<file path="src/rtl/launch_pkg.sv">
// launch_pkg: shared state/request enums and default constants for the launch parameter controller.
package launch_pkg;
    typedef enum logic {IDLE, HOLD} state_t;
    typedef enum logic [2:0] {NONE, AUP, ADN, PUP, PDN} req_t;
    localparam int ANG_W_D    = 5;
    localparam int ANG_MAX_D  = 16;
    localparam int VEL_W_D    = 3;
    localparam int VEL_MAX_D  = 5;
    localparam int ANG_HOLD_D = 3;
    localparam int VEL_HOLD_D = 6;
    localparam int X0_D       = 42;
    localparam int Y0_D       = 425;
    localparam int ANG_DX_D   = 1;
    localparam int ANG_DY_D   = 4;
    localparam int VEL_DX_D   = 4;
    localparam int VEL_DY_D   = 10;
    localparam int MARK_SZ_D  = 5;
    localparam int HOLD_W     = 8;
endpackage

</file>
<file path="src/rtl/holdoff_timer.sv">
// holdoff_timer: tick-driven countdown; done pulses on the tick where the count reads 1.
module holdoff_timer #(
    parameter int W = 8
) (
    input  logic         clk,
    input  logic         rst,
    input  logic         load,
    input  logic [W-1:0] value,
    input  logic         tick,
    output logic         done
);
    logic [W-1:0] r_cnt;
    always_ff @(posedge clk) begin
        if (rst)
            r_cnt <= '0;
        else if (load)
            r_cnt <= (value == '0) ? W'(1) : value;
        else if (tick && r_cnt != '0)
            r_cnt <= r_cnt - W'(1);
    end
    assign done = tick && r_cnt == W'(1);
endmodule

</file>
<file path="src/rtl/launch_param_ctrl.sv">
// launch_param_ctrl: button-driven angle/velocity stepping with hold-off and an aiming marker.
module launch_param_ctrl
    import launch_pkg::*;
#(
    parameter int ANG_W    = ANG_W_D,
    parameter int ANG_MAX  = ANG_MAX_D,
    parameter int VEL_W    = VEL_W_D,
    parameter int VEL_MAX  = VEL_MAX_D,
    parameter int ANG_HOLD = ANG_HOLD_D,
    parameter int VEL_HOLD = VEL_HOLD_D,
    parameter int X0       = X0_D,
    parameter int Y0       = Y0_D,
    parameter int ANG_DX   = ANG_DX_D,
    parameter int ANG_DY   = ANG_DY_D,
    parameter int VEL_DX   = VEL_DX_D,
    parameter int VEL_DY   = VEL_DY_D,
    parameter int MARK_SZ  = MARK_SZ_D
) (
    input  logic             clk,
    input  logic             rst,
    input  logic             tick,
    input  logic             angleup,
    input  logic             angledown,
    input  logic             powerup,
    input  logic             powerdown,
    input  logic             lock,
    input  logic [9:0]       xCount,
    input  logic [9:0]       yCount,
    output logic             arrow,
    output logic [ANG_W-1:0] Ang,
    output logic [VEL_W-1:0] Vel,
    output logic [9:0]       markX,
    output logic [9:0]       markY,
    output logic             busy
);
    localparam logic [ANG_W-1:0]  AMAX = ANG_W'(ANG_MAX);
    localparam logic [VEL_W-1:0]  VMAX = VEL_W'(VEL_MAX);
    localparam logic [HOLD_W-1:0] AH   = HOLD_W'(ANG_HOLD);
    localparam logic [HOLD_W-1:0] VH   = HOLD_W'(VEL_HOLD);
    localparam logic [9:0]        ADX  = 10'(ANG_DX);
    localparam logic [9:0]        ADY  = 10'(ANG_DY);
    localparam logic [9:0]        VDX  = 10'(VEL_DX);
    localparam logic [9:0]        VDY  = 10'(VEL_DY);
    localparam logic [10:0]       MSZ  = 11'(MARK_SZ);

    state_t            r_state, w_state_nx;
    req_t              w_req;
    logic              w_load, w_done, w_hit;
    logic [HOLD_W-1:0] w_hold_val;
    logic [ANG_W-1:0]  r_ang;
    logic [VEL_W-1:0]  r_vel;
    logic [9:0]        r_mx, r_my;
    logic              r_arrow;

    // Saturated requests fall through to the next lower priority.
    assign w_req = (!angleup   && r_ang < AMAX)  ? AUP :
                   (!angledown && r_ang != '0)   ? ADN :
                   (!powerup   && r_vel < VMAX)  ? PUP :
                   (!powerdown && r_vel != '0)   ? PDN : NONE;
    assign w_hold_val = (w_req == AUP || w_req == ADN) ? AH : VH;

    always_comb begin
        w_load     = r_state == IDLE && tick && !lock && w_req != NONE;
        w_state_nx = w_load ? HOLD : (r_state == HOLD && w_done) ? IDLE : r_state;
    end

    holdoff_timer #(.W(HOLD_W)) u_hold (
        .clk   (clk),
        .rst   (rst),
        .load  (w_load),
        .value (w_hold_val),
        .tick  (tick),
        .done  (w_done)
    );

    // Marker box bounds are compared in 11 bits so markX+MARK_SZ never wraps.
    assign w_hit = xCount > r_mx && {1'b0, xCount} < {1'b0, r_mx} + MSZ &&
                   yCount > r_my && {1'b0, yCount} < {1'b0, r_my} + MSZ;

    always_ff @(posedge clk) begin
        if (rst) begin
            r_state <= IDLE;
            r_ang   <= '0;
            r_vel   <= '0;
            r_mx    <= 10'(X0);
            r_my    <= 10'(Y0);
            r_arrow <= 1'b0;
        end else begin
            r_state <= w_state_nx;
            r_arrow <= w_hit;
            if (w_load) begin
                case (w_req)
                    AUP: begin r_ang <= r_ang + ANG_W'(1); r_mx <= r_mx - ADX; r_my <= r_my - ADY; end
                    ADN: begin r_ang <= r_ang - ANG_W'(1); r_mx <= r_mx + ADX; r_my <= r_my + ADY; end
                    PUP: begin r_vel <= r_vel + VEL_W'(1); r_mx <= r_mx + VDX; r_my <= r_my - VDY; end
                    PDN: begin r_vel <= r_vel - VEL_W'(1); r_mx <= r_mx - VDX; r_my <= r_my + VDY; end
                    default: ;
                endcase
            end
        end
    end

    assign arrow = r_arrow;
    assign Ang   = r_ang;
    assign Vel   = r_vel;
    assign markX = r_mx;
    assign markY = r_my;
    assign busy  = r_state == HOLD;
endmodule

</file>
<file path="config.mk">
export PLATFORM = ihp-sg13g2
export DESIGN_NAME = launch_param_ctrl
export DESIGN_NICKNAME = d
export VERILOG_FILES = /design/src/rtl/launch_pkg.sv /design/src/rtl/holdoff_timer.sv /design/src/rtl/launch_param_ctrl.sv
export SDC_FILE = /design/constraint.sdc
export NUM_CORES = 1
export LEC_CHECK = 0
export ABC_CLOCK_PERIOD_IN_PS = 1600
export BUFFER_PORTS_ARGS = -buffer_cell sg13g2_buf_2
export CELL_PAD_IN_SITES_DETAIL_PLACEMENT = 1
export CELL_PAD_IN_SITES_GLOBAL_PLACEMENT = 2
export CORE_MARGIN = 22
export CORE_UTILIZATION = 33
export CTS_BUF_LIST = sg13g2_buf_2 sg13g2_buf_4 sg13g2_buf_8
export DETAILED_ROUTE_END_ITERATION = 8
export PLACE_DENSITY_LB_ADDON = 0.15
export SETUP_SLACK_MARGIN = 0.3
export SLEW_MARGIN = 15
export SYNTH_ARGS = -nofsm -noshare
export SYNTH_HDL_FRONTEND = slang
export SYNTH_SLANG_ARGS = --single-unit
</file>
<file path="constraint.sdc">
create_clock -name clk -period 1.6 [get_ports clk]
set_clock_uncertainty 0.2 [all_clocks]
set_input_delay 0.32 -clock clk [delete_from_list [all_inputs] [get_ports clk]]
set_output_delay 0.32 -clock clk [all_outputs]
set_load 0.005 [all_outputs]
</file>
==> load_flow_metrics.sql <==
INSERT INTO impl_metrics (metric_group, metric, value, unit) VALUES
('clocking', 'clk_latency', '0.17', 'ns'),
('run_status', 'failing_checks', 'setup timing', ''),
('floorplan', 'cell_rows', '36', ''),
('yosys', 'ys_types', '34', ''),
('hold_path', 'min_delay_worst_endpoint', 'u_hold.r_cnt[7]', ''),
('global_route', 'gr_util_metal3', '0.106', ''),
('pwr', 'power.total', '2.89', 'mW'),
('sta', 'period_share', '1.07', ''),
('sta', 'slew_violations', '0', ''),
('yosys', 'synth_top_area_share', '0.283', ''),
('floorplan', 'tap-cell-count', '0', ''),
('worst_setup_path', 'worstPathMaxFanout', '5', ''),
('worst_setup_path', 'worst_r2r_startpoint', 'Ang[1]', ''),
('detailed_routing', 'drtAntennaViolNets', '0', ''),
('finish', 'num-fill-cells', '1419', ''),
('run', 'drv.max_cap_violation_count', '0', ''),
('sta', 'setup_slack', '-0.114', 'ns'),
('worst_setup_path', 'timing.critical_path.required', '1.45', 'ns'),
('worst_setup_path', 'critical_path.endpoint_type', 'flip-flop', ''),
('finish', 'final_cell_mix', 'buf_1, buf_2, nor2_1', ''),
('floorplan', 'die_x', '183', 'um'),
('sta', 'timing.final.setup_violations', '18', ''),
('global_route', 'maximum_number_of_pins_on_one_net_before_global_route_repair', '9', ''),
('sta', 'worstMarginPinSlew', '0.256', 'ns'),
('floorplan', 'die_height', '183', 'um'),
('finish', 'layout.cells.non_filler', '716', ''),
('pwr', 'ir_drop', '0.00502', 'V'),
('sta', 'slew-limit-headroom', '0.898', ''),
('detailed_routing', 'wl', '17100', 'um'),
('finish', 'finish.net_count', '739', ''),
('run_status', 'status', 'finished with violations', ''),
('hold_path', 'holdCritStartpoint', 'u_hold.r_cnt[7]', ''),
('sta', 'timing_hold_violations_final', '0', ''),
('detailed_routing', 'dr_wl_metal4', '346', 'um'),
('clocking', 'cts.sinks', '37', ''),
('worst_setup_path', 'startpoint_to_endpoint_class_of_the_critical_path', 'reg2reg', ''),
('clocking', 'root_buffer', 'buf_8', ''),
('clocking', 'cts.reportedPaths.clkPinSlew', '0.03', 'ns'),
('sta', 'rsz0062_at_grt', 'true', ''),
('global_route', 'number_of_global_route_vias_before_repair', '4219', ''),
('global_route', 'globalRoutemetal2Util', '0.170', ''),
('yosys', 'dominantRegCellSynth', 'dfrbpq_1', ''),
('sta', 'whs', '0.0947', 'ns'),
('worst_setup_path', 'critPathLaunchType', 'flip-flop', ''),
('yosys', 'yosysWarningCount', '1', ''),
('detailed_routing', 'routed_wire_length_per_instance', '23.8', 'um'),
('floorplan', 'initial_utilization', '0.339', ''),
('placement', 'placedInstanceArea', '7820', 'um2'),
('global_route', 'antenna_found_initial', '0', ''),
('clocking', 'tritoncts', 'built', ''),
('floorplan', 'core_footprint', '18900', 'um2'),
('sta', 'tns', '-1.30', 'ns'),
('finish', 'post-route-util', '0.468', ''),
('placement', 'port-buffer-count', '56', ''),
('worst_setup_path', 'timing.critical_path.arrival', '1.57', 'ns'),
('placement', 'place_hpwl', '13500', 'um'),
('worst_setup_path', 'cp_cell_sequence', 'or4_1 > o21ai_1 > buf_2 > nand3_1 > buf_8 > and2_2 > mux4_1 > nand2_2 > xnor2_1 > nand2b_1', ''),
('clocking', 'cts_max_level', '3', ''),
('finish', 'multiInputGateArea', '4270', 'um2'),
('global_route', 'grt_pass1_wl', '26400', 'um'),
('sta', 'timing.fmax', '0.583', 'GHz'),
('worst_setup_path', 'r2r.worst_path.cells', '10', ''),
('finish', 'layout-drive-gt1-share', '0.247', ''),
('worst_setup_path', 'r2r-end', 'markY[5]', ''),
('yosys', 'synth-seq-cells', '37', ''),
('global_route', 'total_global_route_track_usage', '0.0672', ''),
('worst_setup_path', 'critical_path.top_delay_family', 'simple AND/OR/NAND/NOR gates', ''),
('finish', 'layout.cell_area.non_filler', '8830', 'um2'),
('clocking', 'ctsLongestPathBuffers', '2', ''),
('sta', 'finalCriticalPeriod', '1.71', 'ns'),
('finish', 'sequential_cell_area', '1820', 'um2');
[cell type report]
class	count	area share
multi-input cells	393	0.484
clock inverters	3	0.00185
flip-flops and latches	37	0.207
inverters	23	0.0142
clock buffers	13	0.0282
repair buffers	209	0.234
tie cells	38	0.0313
[synthesized netlist by cell type (all sizes together), types with 4 or more instances]
cell type and instances:
nor3 28, xnor2 36, nand2 31, buf 42, inv 23, dfrbpq 37, a221oi 15, nor4 4
nand4 14, and3 5, and2 7, xor2 10, a22oi 5, mux2 5, o21ai 36, nand2b 28
nor2 61, a21o 10, a21oi 42, nand3 23, nor2b 18
[state kept, by name (all words and copies together), names as in the netlist]
| name | cells |
|---|---|
| busy | 1 |
| u_hold.r_cnt | 8 |
| Vel | 3 |
| markY | 9 |
| Ang | 5 |
| arrow | 1 |
| markX | 10 |
[worst max-delay path by stage]
stage / end / slack [ns] / cells after the start
3_5_place_dp: markX[5] / -0.15 / 8
5_1_grt: markX[5] / -0.23 / 8
4_1_cts: markX[7] / -0.06 / 10
3_3_place_gp: markY[7] / -0.11 / 10
6_report: markY[5] / -0.11 / 10
2_1_floorplan: markY[8] / -0.06 / 10
[worst reg2reg max path, stage delays in order, from the launching register on]
cell and delay, ns:
dfrbpq_1 0.18, or4_1 0.24, o21ai_1 0.11, buf_2 0.12
nand3_1 0.13, buf_8 0.12, and2_2 0.09, mux4_1 0.20
nand2_2 0.04, xnor2_1 0.08, nand2b_1 0.06
[report_power, final]
group | switching (mW) | internal [mW]
clock | 0.282 | 0.466
sequential | 0.0568 | 1.35
combinational | 0.381 | 0.360
[what timing repair did]
action | CTS | global route
setup buffers | 24 | 9
resized for setup | 51 | 26
endpoints found under the setup margin | 38 | 37
pin swaps | 30 | 22
[cells by family after synthesis]
logic type | synth area share
other cells | 0.00113
buf+inv | 0.0896
flops | 0.283
xor+xnor | 0.104
mux | 0.0261
compound gates | 0.173
simple gates | 0.323
[per-layer routing]
metal,part of all wire,vias up
Metal1,-,2134
Metal5,0,-
Metal4,0.020,0
Metal3,0.43,42
Metal2,0.55,1816
No activity file was read; power rests on OpenSTA's default activity.
